### src/rtl/ara_acc_req_frontend.sv
// Accelerator-side endpoint of the CVA6 request/response interface: buffers predecoded
// vector requests, forwards them in order to the dispatcher and returns one in-order response each.
module ara_acc_req_frontend #(
  parameter int unsigned Depth       = 4,
  parameter int unsigned XLEN        = 64,
  parameter int unsigned TransIdBits = 3
) (
  input  logic                   clk_i,
  input  logic                   rst_ni,
  input  logic                   acc_req_valid_i,
  output logic                   acc_req_ready_o,
  input  logic [31:0]            acc_req_insn_i,
  input  logic [XLEN-1:0]        acc_req_rs1_i,
  input  logic [XLEN-1:0]        acc_req_rs2_i,
  input  logic [TransIdBits-1:0] acc_req_trans_id_i,
  output logic                   disp_valid_o,
  input  logic                   disp_ready_i,
  output logic [31:0]            disp_insn_o,
  output logic [XLEN-1:0]        disp_rs1_o,
  output logic [XLEN-1:0]        disp_rs2_o,
  output logic                   disp_wb_o,
  input  logic                   disp_resp_valid_i,
  input  logic [XLEN-1:0]        disp_resp_result_i,
  input  logic                   disp_resp_error_i,
  output logic                   acc_resp_valid_o,
  input  logic                   acc_resp_ready_i,
  output logic [XLEN-1:0]        acc_resp_result_o,
  output logic                   acc_resp_error_o,
  output logic [TransIdBits-1:0] acc_resp_trans_id_o,
  output logic                   protocol_err_o
);

  localparam int unsigned PtrW = $clog2(Depth);
  localparam int unsigned CntW = PtrW + 1;
  localparam logic [CntW:0] DepthCnt = (CntW + 1)'(Depth);

  // Handshakes: a transfer happens in a cycle where valid and ready are both high; a valid
  // source holds its data stable until that cycle, and ready never depends on valid.
  logic [31:0]            req_insn_q [Depth];
  logic [XLEN-1:0]        req_rs1_q  [Depth];
  logic [XLEN-1:0]        req_rs2_q  [Depth];
  logic [TransIdBits-1:0] req_id_q   [Depth];
  logic [Depth-1:0]       req_wb_q;
  logic [PtrW-1:0]        req_wr_q, req_rd_q;
  logic [CntW-1:0]        req_count_q;

  logic [TransIdBits-1:0] trk_id_q     [Depth];
  logic [XLEN-1:0]        trk_result_q [Depth];
  logic [Depth-1:0]       trk_wb_q, trk_done_q, trk_error_q;
  logic [PtrW-1:0]        trk_head_q, trk_tail_q;
  logic [CntW-1:0]        trk_count_q;

  logic            push, pop, retire, push_wb, cap_found, capture;
  logic [PtrW-1:0] cap_idx;
  logic [CntW:0]   used_cnt;

  // Only scalar-returning vector ops: vsetvl*, VWXUNARY0 and VFWUNARY0.
  always_comb begin
    push_wb = 1'b0;
    if (acc_req_insn_i[6:0] == 7'b1010111) begin
      case (acc_req_insn_i[14:12])
        3'b111:        push_wb = 1'b1;
        3'b010, 3'b001: push_wb = (acc_req_insn_i[31:26] == 6'b010000);
        default:       push_wb = 1'b0;
      endcase
    end
  end

  // Credits come from registered counts only, so the tracker always has room on dispatch.
  assign used_cnt        = {1'b0, req_count_q} + {1'b0, trk_count_q};
  assign acc_req_ready_o = used_cnt < DepthCnt;
  assign push            = acc_req_valid_i && acc_req_ready_o;
  assign disp_valid_o    = (req_count_q != '0);
  assign pop             = disp_valid_o && disp_ready_i;
  assign disp_insn_o     = req_insn_q[req_rd_q];
  assign disp_rs1_o      = req_rs1_q[req_rd_q];
  assign disp_rs2_o      = req_rs2_q[req_rd_q];
  assign disp_wb_o       = req_wb_q[req_rd_q];

  assign acc_resp_valid_o    = (trk_count_q != '0) && trk_done_q[trk_head_q];
  assign retire              = acc_resp_valid_o && acc_resp_ready_i;
  assign acc_resp_result_o   = trk_result_q[trk_head_q];
  assign acc_resp_error_o    = trk_error_q[trk_head_q];
  assign acc_resp_trans_id_o = trk_id_q[trk_head_q];

  // Oldest registered write-back entry still waiting; a same-cycle allocation is never visible here.
  always_comb begin
    cap_found = 1'b0;
    cap_idx   = '0;
    for (int i = 0; i < Depth; i++) begin
      if (!cap_found && (CntW'(i) < trk_count_q) && trk_wb_q[trk_head_q + PtrW'(i)]
          && !trk_done_q[trk_head_q + PtrW'(i)]) begin
        cap_found = 1'b1;
        cap_idx   = trk_head_q + PtrW'(i);
      end
    end
  end

  assign capture = disp_resp_valid_i && cap_found;

  always_ff @(posedge clk_i or negedge rst_ni) begin
    if (!rst_ni) begin
      for (int i = 0; i < Depth; i++) begin
        req_insn_q[i] <= '0;
        req_rs1_q[i]  <= '0;
        req_rs2_q[i]  <= '0;
        req_id_q[i]   <= '0;
      end
      req_wb_q    <= '0;
      req_wr_q    <= '0;
      req_rd_q    <= '0;
      req_count_q <= '0;
    end else begin
      if (push) begin
        req_insn_q[req_wr_q] <= acc_req_insn_i;
        req_rs1_q[req_wr_q]  <= acc_req_rs1_i;
        req_rs2_q[req_wr_q]  <= acc_req_rs2_i;
        req_id_q[req_wr_q]   <= acc_req_trans_id_i;
        req_wb_q[req_wr_q]   <= push_wb;
        req_wr_q             <= req_wr_q + 1'b1;
      end
      if (pop) req_rd_q <= req_rd_q + 1'b1;
      req_count_q <= req_count_q + CntW'(push) - CntW'(pop);
    end
  end

  always_ff @(posedge clk_i or negedge rst_ni) begin
    if (!rst_ni) begin
      for (int i = 0; i < Depth; i++) begin
        trk_id_q[i]     <= '0;
        trk_result_q[i] <= '0;
      end
      trk_wb_q       <= '0;
      trk_done_q     <= '0;
      trk_error_q    <= '0;
      trk_head_q     <= '0;
      trk_tail_q     <= '0;
      trk_count_q    <= '0;
      protocol_err_o <= 1'b0;
    end else begin
      if (pop) begin
        trk_id_q[trk_tail_q]     <= req_id_q[req_rd_q];
        trk_wb_q[trk_tail_q]     <= req_wb_q[req_rd_q];
        trk_done_q[trk_tail_q]   <= !req_wb_q[req_rd_q];
        trk_result_q[trk_tail_q] <= '0;
        trk_error_q[trk_tail_q]  <= 1'b0;
        trk_tail_q               <= trk_tail_q + 1'b1;
      end
      if (capture) begin
        trk_done_q[cap_idx]   <= 1'b1;
        trk_result_q[cap_idx] <= disp_resp_result_i;
        trk_error_q[cap_idx]  <= disp_resp_error_i;
      end
      if (disp_resp_valid_i && !cap_found) protocol_err_o <= 1'b1;
      if (retire) trk_head_q <= trk_head_q + 1'b1;
      trk_count_q <= trk_count_q + CntW'(pop) - CntW'(retire);
    end
  end

endmodule

### config.mk
export PLATFORM = asap7
export DESIGN_NAME = ara_acc_req_frontend
export DESIGN_NICKNAME = d
export VERILOG_FILES = /design/src/rtl/ara_acc_req_frontend.sv
export SDC_FILE = /design/constraint.sdc
export NUM_CORES = 1
export LEC_CHECK = 0
export BUFFER_PORTS_ARGS = -buffer_cell BUFx2_ASAP7_75t_R
export CORE_MARGIN = 2
export CORE_UTILIZATION = 40
export CORNER = BC
export CTS_CLUSTER_DIAMETER = 8
export DETAILED_ROUTE_END_ITERATION = 6
export PLACE_DENSITY_LB_ADDON = 0.05
export SYNTH_ARGS = -nofsm -noshare
export SYNTH_HDL_FRONTEND = slang
export SYNTH_SLANG_ARGS = --single-unit
export TNS_END_PERCENT = 30
### constraint.sdc
# times in ps, capacitances in fF
create_clock -name clk_i -period 370 [get_ports clk_i]
set_clock_uncertainty 5 [all_clocks]
set_input_delay 18.5 -clock clk_i [delete_from_list [all_inputs] [get_ports clk_i]]
set_output_delay 18.5 -clock clk_i [all_outputs]
set_load 5 [all_outputs]
After elaboration in Yosys (flattened, before gate mapping) --
Cells that the tools add are included.
Cells by class: reductions and logical operators 35, add/subtract/negate cells 11, shift-type cells 0, muxes and demuxes 82, equality and inequality tests 5, order comparisons 24, bitwise gates (word level) 10, div/mod/pow operators 0, $mul 0
Operators with widths (number):
- bitwise mux 256 bit | 3
- two-way mux 64 bit | 9
- two-way mux 256 bit | 2
- binary-select mux 64 bit (select 2 bit) | 3
- demux 64 bit (select 2 bit) | 3
- bitwise AND 256 bit | 1
- NOT 256 bit | 1
- bitwise mux 128 bit | 1
- two-way mux 32 bit | 3
- binary-select mux 32 bit (select 2 bit) | 1
- demux 32 bit (select 2 bit) | 1
- bitwise mux 12 bit | 2
- < comparator 2 x 3 -> 1 bit (second input constant) | 8
- logical AND 1 bit | 23
- binary-select mux 1 bit (select 2 bit) | 10
- two-way mux 1 bit | 18
- two-way mux 3 bit | 6
- bitwise mux 4 bit | 4
- two-way mux 4 bit | 4
- >= comparator 3 bit (second input constant) | 5
- NOT 2 -> 3 bit | 5
- binary-select mux 3 bit (select 2 bit) | 2
- demux 3 bit (select 2 bit) | 2
- zero test 1 bit | 9
- 23 further kinds | 41
Storage, ports and cells: RAM bits 0, memory bits (read-only) 0, register bits after elaboration 951, word-level logic and storage cells 202, bits of input ports 234, output and inout bits 233, bits in latches 0, memories kept 0

Longest topological paths before layout --
Gate-level depths: netlist (run 1).
depth in word-level cells 27, depth in mapped cells 13, gate-level depth less buffers 9

Worst setup path after synthesis (run 1) --
No wires, ideal clock.
path type flip-flop to flip-flop, from register trk_head_q[0], to register trk_result_q[191] (netlist bit), library setup time 14.7 ps, period minus slack after synthesis 297.0 ps, arrival 277.3 ps, buffers on the path 5, slack 73.0 ps, required time 350.3 ps, stages on the path, launching flop included 14, cells stage by stage DFFASRHQNx1 BUFx6f INVx2 BUFx6f OR3x1 NAND3x1 AO21x2 AOI211x1 OR5x1 BUFx3 BUFx6f BUFx6f OAI22x1 OA21x2
Between the ends: longest elaborated chain between the ends 27, elaborated cells between the ends (all ways) 54, classes of those cells 3 x add/sub; 2 x order compare; 28 x mux; 1 x bitwise; 20 x reduce/logical
RTL lines:
- from (decl) | line 50 | logic [PtrW-1:0] trk_head_q, trk_tail_q;
- from (signal assigned) | line 155 | if (retire) trk_head_q <= trk_head_q + 1'b1;
- binary-select mux 1 bit (select 2 bit), on equally long branches | line 91, 92
- two-way mux 1 bit, on equally long branches | line 91, 92
- logical AND 1 bit or zero test 1 bit (tied branches) | line 91, 92
- logical AND 1 bit | line 92 | && !trk_done_q[trk_head_q + PtrW'(i)]) begin
- two-way mux 1 bit | line 91 | if (!cap_found && (CntW'(i) < trk_count_q) && trk_wb_q[trk_head_q + PtrW'(i)]
- zero test 1 bit | line 91
- logical AND 1 bit (2 in a row) | line 91
- logical AND 1 bit | line 92
- [10 not listed]
- two-way mux 2 bit | line 91
- NOT 2 -> 3 bit (not written as such) | line 151 | trk_result_q[cap_idx] <= disp_resp_result_i;
- >= comparator 3 bit (not written as such) or < comparator 3 x 1 -> 1 bit (tied branches) | line 151
- logical AND 1 bit (not written as such) | line 151
- two-way mux 64 bit (not written as such) | line 151
- demux 64 bit (select 2 bit) | line 151
- bitwise mux 256 bit | line 151
- two-way mux 256 bit * | line 149 | if (capture) begin
- to (signal, indexed assignment) | line 151
- to (decl) | line 48 | logic [XLEN-1:0] trk_result_q [Depth];
Mark *: on every way between the ends. The rest lies on a longest branch, timed or not. The select of a mux whose other input is x is not followed. A chain may end at the register's enable or synchronous reset.

Final worst setup path (run 1) --
from register trk_head_q[0], to register trk_result_q[171] (netlist bit)
The elaborated chain is that of the path after synthesis.

==> run_results.csv, run 1 <==
group,metric,value,unit
routing,drtAntennaViolNets,0,
place,dp_hpwl,12100,um
cts,clock_path_buffers,3,
cells_and_area,syn2layout_area_growth,33.8,%
sta,setup_viol,0,
logic_synthesis,syn_area_per_cell,0.141,sq um
cts,htree_levels,3,
cts,cts_tree,"built",
min_path,holdCritPathClass,"input pin to flop",
floorplan,initial_core_util,0.405,
cts,path_clk_slew,13,ps
place,placed_cell_area,801,sq um
worst_setup_path,start_kind,"flop",
outcome,status,"finished clean",
global_route,grt_overflow,0,
worst_setup_path,rrSetupSlack,8,ps
sta,fin_ws,8.17,ps
worst_setup_path,required,433,ps
sta,finalCriticalPeriod,362,ps
sta,finalCritPeriodShare,0.978,
routing,vias_per_cell,6.87,
global_route,grt_pass1_wl,30000,um
floorplan,die-area,0.00217,sq mm
worst_setup_path,path_max_fanout,30,
cells_and_area,post-route-cell-area,969,sq um
cells_and_area,nNetsFinal,8302,
worst_setup_path,critical_path_class,"flop to flop",
floorplan,fp-row-count,156,
sta,rsz0062_at_grt,"yes",
logic_synthesis,yosys_warnings,1,
global_route,grt_max_degree,123,
floorplan,die_w,46.5,um
sta,slew_violations,0,
logic_synthesis,synth_cell_types,37,
worst_setup_path,reg2reg_from,"trk_head_q[0]",
cells_and_area,n_antenna_cell,0,
sta,slew_headroom,0.186,
worst_setup_path,startpoint,"trk_head_q[0]",
worst_setup_path,endpoint,"trk_result_q[171]",
worst_setup_path,endpoint_kind,"flop",
worst_setup_path,rr_endpoint,"trk_result_q[171]",
floorplan,ioPinCount,467,
logic_synthesis,synth_seq_cells,951,
run,cap_violations,0,
place,place_ws,31.3,ps
power_and_ir_drop,ir_worst_vdd,12.3,mV
floorplan,fp.dieH,46.5,um
logic_synthesis,ys_seq_area_frac,0.498,
global_route,grt_use_total,0.107,
cells_and_area,instances_no_fill,8538,
power_and_ir_drop,finalPower,28.5,mW
place,routabilityCongestion,0.553,
cts,insertion_delay,85,ps
worst_setup_path,r2r_cells,13,
worst_setup_path,worst_ep_arrival_time,425,ps
cells_and_area,fillers,9881,
sta,hold_violations,0,
cts,clock_sinks,951,
sta,clock.fmax,2760,MHz
routing,wirelength,20100,um
place,dp.cells,6711,
cts,cts_root_buf,"BUFx8",
place,portBuffers,466,
power_and_ir_drop,power.leakage,476,nW
logic_synthesis,synthCells,5152,
cells_and_area,drive_above_1_share,0.374,
floorplan,core_area,0.00179,sq mm
routing,drcViolationCount,0,
power_and_ir_drop,power.density,29500,mW/mm^2
routing,wire_per_inst,2.35,um
cells_and_area,mostFrequentLayoutCells,"BUFx2, AO21x1, NOR2x1",
routing,drt_pass1_iterations,4,
routing,dr_total_vias,58700,
global_route,grt_pass1_vias,52500,
cells_and_area,layout_commonest_cell,"BUFx2",
routing,drtIter0Drc,1093,
cts,cts-buffers-inserted,95,
sta,worstMarginPinSlew,260,ps
logic_synthesis,syn_area,724,sq um
-- synth_stat cells --
master	instances	area [sq um]
AND5x1	1	0.117
MAJx2	2	0.262
AND2x2	78	6.82
AND5x2	1	0.292
OA211x2	232	27.1
INVx2	1	0.0583
BUFx2	410	29.9
BUFx3	9	0.787
NOR3x1	2	0.321
AND4x1	68	6.94
INVx1	424	18.5
AOI211x1	3	0.525
OR4x1	67	6.84
AO221x1	2	0.292
NAND2x1	256	22.4
OAI22x1	65	9.48
TIEHIx1	1	0.0437
AO21x1	1193	104
FAx1	2	0.408
AO211x2	2	0.467
OR2x2	77	6.74
AO32x1	1	0.117
AOI21x1	2	0.233
AO21x2	2	0.204
AO32x2	1	0.131
NOR2x1	956	83.6
BUFx6f	15	2.19
XNOR2x2	9	1.44
AOI22x1	1	0.146
OR3x1	10	0.875
XOR2x2	5	0.802
DFFASRHQNx1	951	361
OA21x2	146	14.9
OR5x1	2	0.233
NAND3x1	4	0.642
OAI21x1	72	8.40
AND3x1	79	6.91
-- kinds of logic after synthesis --
group                      synth area share
and+or+nand+nor                       0.197
AOI/OAI and AO/OA                     0.230
DFF                                   0.498
adders and majority gates          0.000926
xor gates and xnor gates            0.00310
other                             0.0000604
buffers and inverters                0.0711
-- stage by stage --
| stage | util | hold WS, ps | setup TNS (ps) |
|---|---|---|---|
| 4_1_cts | 0.530 | -62.9 | 0 |
| 6_report | 0.542 | 6.33 | 0 |
| 3_5_place_dp | 0.448 | 23.4 | 0 |
| 3_3_place_gp | 0.448 | 23.0 | 0 |
| 2_1_floorplan | - | -3.40 | 0 |
| 5_1_grt | 0.542 | -0.835 | -9.53 |
-- metal layers --
layer / global-route usage / routed length, um / up-vias
M1: - / - / 22000
M2: 0.256 / 7880 / 33200
M3: 0.220 / 9900 / 3073
M4: 0.0263 / 1810 / 434
M5: 0.0203 / 495 / 0
M6: 0 / 0 / 0
M7: 0 / 0 / -
-- registers in the layout, indices dropped and copies added, names as in the netlist, 2 cells and up --
| register | count |
|---|---|
| req_rd_q | 2 |
| req_insn_q | 128 |
| req_wr_q | 2 |
| req_rs1_q | 256 |
| trk_result_q | 256 |
| trk_done_q | 4 |
| trk_head_q | 2 |
| req_count_q | 3 |
| trk_error_q | 4 |
| req_rs2_q | 256 |
| req_id_q | 12 |
| trk_wb_q | 4 |
| trk_count_q | 3 |
| trk_tail_q | 2 |
| req_wb_q | 4 |
| trk_id_q | 12 |
-- power by group --
part | internal (mW) | total [mW] | switching (mW)
registers | 6.71 | 8.27 | 1.56
clock network | 2.72 | 4.64 | 1.93
logic | 7.40 | 15.6 | 8.22
total | 16.8 | 28.5 | 11.7
-- worst min-delay path by stage --
stage                     cells after the start              startpoint                end
after floorplan                               0                  rst_ni     protocol_err_o
after global placement                        1                  rst_ni   trk_result_q[46]
after detailed placement                      1                  rst_ni   trk_result_q[46]
after CTS                                     2  disp_resp_result_i[44]  trk_result_q[172]
after global routing                          7  disp_resp_result_i[48]  trk_result_q[176]
final                                         7  disp_resp_result_i[58]  trk_result_q[186]
-- worst max-delay path: stages (launching register included) --
cell         delay [ps]
DFFASRHQNx1          48
BUFx6f               20
BUFx3                17
AND2x2               18
AOI211x1             15
AO32x2               33
AO21x2               24
AOI211x1             17
OR5x2                42
BUFx3                18
BUFx6f               23
OAI22x1              17
OA21x2               19
BUFx2                13
-- layout make-up --
cell class | count | area (sq um) | area share
sequential | 951 | 361 | 0.372
multi-input combinational | 3341 | 313 | 0.323
timing repair buffer | 2301 | 178 | 0.184
tie | 951 | 41.6 | 0.0429
clock buffer | 119 | 33.8 | 0.0349
inverter | 425 | 18.7 | 0.0193
clock inverter | 59 | 11.7 | 0.0121
tap | 391 | 11.4 | 0.0118
-- what timing repair did --
action                                  CTS  global route
hold buffers                           1379           256
pin swaps                                 0             1
gates resized for setup                  10            28
setup buffers                             0             7
gates cloned                              1             6
setup endpoints to repair                16            65
endpoints found under the hold margin  1300           293
Power figures use the tool's default switching activity.
==> run 2: changes to the inputs <==
SETUP_SLACK_MARGIN = 50.0   (was default)
==> run_results.csv, run 2 (same netlist as run 1, synthesis figures left out) <==
group,metric,value,unit
outcome,status,"finished clean",
sta,fin_ws,15.6,ps
cts,insertion_delay,86,ps
global_route,grt_pass1_vias,52500,
routing,drcViolationCount,0,
cells_and_area,top_regs,"req_rs1_q: 256 flops, req_rs2_q: 256 flops, trk_result_q: 256 flops",
floorplan,initial_core_util,0.405,
floorplan,fp.dieH,46.5,um
power_and_ir_drop,ir_worst_vdd,9.82,mV
routing,drtIter0Drc,1107,
min_path,holdCritPathClass,"input pin to flop",
min_path,min_path_cells,7,
worst_setup_path,rr_endpoint,"trk_result_q[22]",
cells_and_area,layout_commonest_cell,"BUFx2",
routing,wire_per_inst,2.44,um
worst_setup_path,rrSetupSlack,16,ps
place,dp.cells,6711,
worst_setup_path,endpoint_kind,"flop",
global_route,grt_max_degree,123,
floorplan,ioPinCount,467,
sta,setup_viol,0,
cells_and_area,n_antenna_cell,0,
min_path,hold_path_end,"trk_result_q[186]",
worst_setup_path,reg2reg_from,"req_count_q[1]",
worst_setup_path,required,430,ps
cts,cts-buffers-inserted,95,
sta,slew_headroom,0.159,
min_path,hp-start,"disp_resp_result_i[58]",
place,dp_hpwl,12100,um
routing,drtAntennaViolNets,0,
cells_and_area,drive_above_1_share,0.370,
run,cap_violations,0,
power_and_ir_drop,power.leakage,490,nW
floorplan,core_area,0.00179,sq mm
cts,clock_sinks,951,
worst_setup_path,worst_ep_arrival_time,415,ps
floorplan,die-area,0.00217,sq mm
sta,slew_violations,0,
sta,finalCritPeriodShare,0.958,
worst_setup_path,critical_path_class,"flop to flop",
floorplan,die_w,46.5,um
routing,drt_pass1_iterations,5,
cells_and_area,nNetsFinal,8231,
cts,clock_path_buffers,3,
sta,holdWs,6.65,ps
sta,hold_violations,0,
sta,setup-tns-final,0,ps
place,portBuffers,466,
routing,vias_per_cell,6.95,
routing,wirelength,20700,um
cells_and_area,instances_no_fill,8467,
cts,path_clk_slew,13,ps
sta,finalCriticalPeriod,354,ps
sta,worstMarginPinSlew,269,ps
global_route,grt_use_total,0.108,
place,place_ws,31.3,ps
place,routabilityCongestion,0.553,
worst_setup_path,r2r_cells,7,
cells_and_area,syn2layout_area_growth,34.8,%
worst_setup_path,start_kind,"flop",
cts,cts_tree,"built",
cells_and_area,fillers,9837,
worst_setup_path,path_max_fanout,58,
floorplan,fp-row-count,156,
global_route,grt_pass1_wl,30200,um
cts,cts_root_buf,"BUFx8",
cells_and_area,mostFrequentLayoutCells,"BUFx2, AO21x1, NOR2x1",
global_route,grt_overflow,0,
sta,clock.fmax,2820,MHz
sta,rsz0062_at_grt,"yes",
cts,htree_levels,3,
power_and_ir_drop,power.density,30000,mW/mm^2
routing,dr_total_vias,58900,
[run 2: changes by cell type in the layout (fill, tap and decap cells not counted), moves of 7 or more]
cell,before,now
AO21x1,1193,1179
BUFx3,113,169
AO21x2,2,16
BUFx2,2100,1905
BUFx16f,91,101
BUFx12f,6,35
BUFx10,0,7
BUFx4f,1,14
[run 2: through the flow]
stage	cell area, sq um	total power, mW	util
finish	976	29.2	0.546
global route	976	30.2	0.546
CTS	955	28.4	0.534
detailed placement	801	22.9	0.448
global placement	801	22.9	0.448
floorplan	766	20.2	-
[run 2: layer usage]
layer / routed length, um / up-vias / global-route usage / part of all wire
M3: 10200 / 3145 / 0.223 / 0.49
M2: 8050 / 33500 / 0.258 / 0.39
M1: - / 21800 / - / -
M4: 1920 / 446 / 0.0265 / 0.093
M7: 0 / - / 0 / 0
M6: 0 / 0 / 0 / 0
M5: 513 / 0 / 0.0200 / 0.025
[run 2: report_power, final]
group	internal, mW	switching, mW
Sequential	6.71	1.54
Clock	2.72	1.92
Combinational	7.90	8.43
[run 2: cell type report]
class                      count  area (sq um)  share of cell area
sequential                   951           361               0.369
multi-input combinational   3342           313               0.321
timing repair buffer        2225           184               0.188
tie                          951          41.6              0.0426
clock buffer                 119          33.8              0.0347
inverter                     425          18.8              0.0193
clock inverter                59          11.7              0.0120
tap                          391          11.4              0.0117
timing repair inverter         4         0.685            0.000702
[run 2: repair_timing]
action	CTS	global route
setup buffers	17	34
hold endpoints to repair	1300	135
pin swaps	25	99
hold buffers	1385	104
gates resized for setup	102	186
endpoints found under the setup margin	488	487
cloned	11	27
[run 2: worst max-delay path by stage]
stage / from / end
floorplan: trk_head_q[0] / trk_result_q[191]
global placement: trk_head_q[0] / trk_result_q[82]
detailed placement: trk_head_q[0] / trk_result_q[77]
CTS: trk_head_q[0] / trk_result_q[141]
global route: req_count_q[1] / trk_result_q[22]
finish: req_count_q[1] / trk_result_q[22]
[run 2: critical path: stages (launching register included)]
cell         delay [ps]
DFFASRHQNx1          43
INVx1                17
OR3x1                31
AND3x1               26
NAND2x1              39
BUFx24               33
AND2x2               35
OA21x2               17
==> run 3: changes to the inputs <==
RECOVER_POWER = 100   (was default)
clock period = 390 ps   (was 370 ps; I/O delays follow)
==> run_results.csv, run 3 (same netlist as run 1, synthesis figures left out) <==
group,metric,value,unit
sta,setup_viol,0,
routing,drcViolationCount,0,
min_path,holdCritPathClass,"input pin to flop",
worst_setup_path,endpoint,"trk_result_q[237]",
power_and_ir_drop,pwr-share-seq,0.288,
sta,finalCriticalPeriod,359,ps
power_and_ir_drop,switching_share,0.412,
power_and_ir_drop,finalPower,27.3,mW
worst_setup_path,critPathTopFamily,"buffers and inverters",
sta,slew_violations,103,
floorplan,die_w,46.5,um
cts,path_clk_slew,11,ps
floorplan,die-area,0.00217,sq mm
cells_and_area,syn2layout_area_growth,33.9,%
power_and_ir_drop,ir_worst_vdd,12.4,mV
global_route,grt_pass1_wl,29800,um
sta,slew_headroom,-0.342,
worst_setup_path,critical_path_class,"flop to flop",
worst_setup_path,path_depth,12,
worst_setup_path,r2r_cells,12,
sta,fin_ws,31.4,ps
power_and_ir_drop,clockPowerShare,0.165,
floorplan,fp-row-count,156,
worst_setup_path,path_cells,"BUFx2 > INVx1 > AOI211x1 > AO32x1 > AO221x1 > OAI21x1 > BUFx6f > BUFx6f > BUFx2 > AND3x1 > BUFx2 > AO21x1",
global_route,grt_pass1_vias,51800,
power_and_ir_drop,power.density,28100,mW/mm^2
routing,drtAntennaViolNets,0,
global_route,grt_overflow,0,
sta,rsz0062_at_grt,"yes",
worst_setup_path,startpoint,"trk_head_q[0]",
routing,wirelength,20300,um
worst_setup_path,critPathBufInv,6,
power_and_ir_drop,switchingPower,11.2,mW
sta,hold_violations,0,
cells_and_area,instances_no_fill,8550,
cts,cts_root_buf,"BUFx8",
routing,dr_total_vias,58800,
cts,htree_levels,3,
min_path,min_path_cells,6,
cts,insertion_delay,88,ps
power_and_ir_drop,p_int,16.0,mW
cts,clock_path_buffers,3,
power_and_ir_drop,power.leakage,474,nW
place,place_ws,38.9,ps
place,routabilityCongestion,0.554,
sta,clock.fmax,2790,MHz
floorplan,fp.dieH,46.5,um
global_route,grt_use_total,0.106,
worst_setup_path,rrSetupSlack,31,ps
cts,cts-buffers-inserted,98,
power_and_ir_drop,combPwrFrac,0.548,
routing,drt_pass1_iterations,4,
routing,wire_per_inst,2.37,um
floorplan,ioPinCount,467,
worst_setup_path,rr_endpoint,"trk_result_q[237]",
worst_setup_path,required,455,ps
sta,setup-tns-final,0,ps
cells_and_area,mostFrequentLayoutCells,"BUFx2, AO21x1, NOR2x1",
run,cap_violations,1,
cells_and_area,n_antenna_cell,0,
cells_and_area,layout_commonest_cell,"BUFx2",
worst_setup_path,cpMaxStageDelayCell,"DFFASRHQNx1",
floorplan,initial_core_util,0.405,
worst_setup_path,cp_common_cell,"BUFx2",
worst_setup_path,reg2reg_from,"trk_head_q[0]",
place,dp_hpwl,11800,um
routing,vias_per_cell,6.88,
cts,clock_sinks,951,
outcome,status,"finished, violations left",
floorplan,core_area,0.00179,sq mm
sta,worstMarginPinSlew,430,ps
cells_and_area,final_core_util,0.542,
cells_and_area,drive_above_1_share,0.376,
worst_setup_path,endpoint_kind,"flop",
worst_setup_path,cpPeakStageDelay,46,ps
routing,drtIter0Drc,1222,
place,dp.cells,6672,
sta,finalCritPeriodShare,0.919,
worst_setup_path,path_max_fanout,22,
worst_setup_path,worst_ep_arrival_time,424,ps
worst_setup_path,start_kind,"flop",
outcome,violations,"capacitance limit, slew limit",
global_route,grt_max_degree,119,
cells_and_area,top_regs,"req_rs1_q: 256 flops, req_rs2_q: 256 flops, trk_result_q: 256 flops",
cells_and_area,nNetsFinal,8312,
place,portBuffers,466,
cells_and_area,fillers,9829,
cts,cts_tree,"built",
==> run 3: changes by cell type in the layout (fill, tap and decap cells not counted), sizes merged <==
cell | before | now
INV | 462 | 463
BUF | 2344 | 2424
NOR3 | 2 | 3
CKINVDC | 26 | 28
AND3 | 80 | 79
==> run 3: per-stage QoR <==
step | instance area (sq um) | hold slack, ps
6_report | 969 | 5.84
4_1_cts | 948 | -64.6
3_5_place_dp | 798 | 18.7
3_3_place_gp | 798 | 21.1
5_1_grt | 969 | -0.127
2_1_floorplan | 766 | -2.40
==> run 3: worst min-delay path by stage <==
stage                          startpoint           endpoint  slack [ps]
finish                    acc_req_valid_i        req_wr_q[0]           6
detailed placement                 rst_ni  trk_result_q[239]          19
global route        disp_resp_result_i[1]  trk_result_q[129]        -0.1
CTS                    acc_req_insn_i[12]     req_insn_q[44]         -65
global placement                   rst_ni  trk_result_q[239]          21
floorplan                          rst_ni     protocol_err_o          -2
==> run 3: power by group through the flow <==
stage | combinational, mW | clock (mW) | sequential (mW)
5_1_grt | 15.6 | 4.67 | 7.95
3_5_place_dp | 13.8 | 0 | 7.90
4_1_cts | 14.7 | 4.54 | 7.83
2_1_floorplan | 11.4 | 0 | 7.75
3_3_place_gp | 13.8 | 0 | 7.90
6_report | 14.9 | 4.49 | 7.84
==> run 3: area by class of cell <==
class	instances	area (sq um)	share of cell area
Sequential cell	951	361	0.372
Multi-Input combinational cell	3342	314	0.324
Timing Repair Buffer	2306	176	0.182
Tie cell	951	41.6	0.0429
Clock buffer	118	33.9	0.0350
Inverter	425	18.7	0.0193
Clock inverter	65	13.1	0.0135
Tap cell	391	11.4	0.0118
Timing Repair inverter	1	0.0875	0.0000902
==> run 3: worst min-delay path, stage by stage <==
cell     delay (ps)
BUFx2            11
BUFx2            15
BUFx2            13
BUFx2            12
AND2x2           20
XNOR2x2          20
==> run 3: routing by layer <==
layer  track usage  routed length [um]  up-vias
M3           0.220               10100     3087
M2           0.253                7860    33300
M1               -                   -    22000
M6               0                   0        0
M7               0                   0        -
M5          0.0204                 530        8
M4          0.0252                1820      436
==> run 3: timing repair <==
item,CTS,global route
pin swaps,11,58
hold endpoints to repair,1465,282
gates resized for setup,44,53
hold buffers,1375,276
setup buffers,7,22
setup endpoints to repair,403,331
gates cloned,3,12
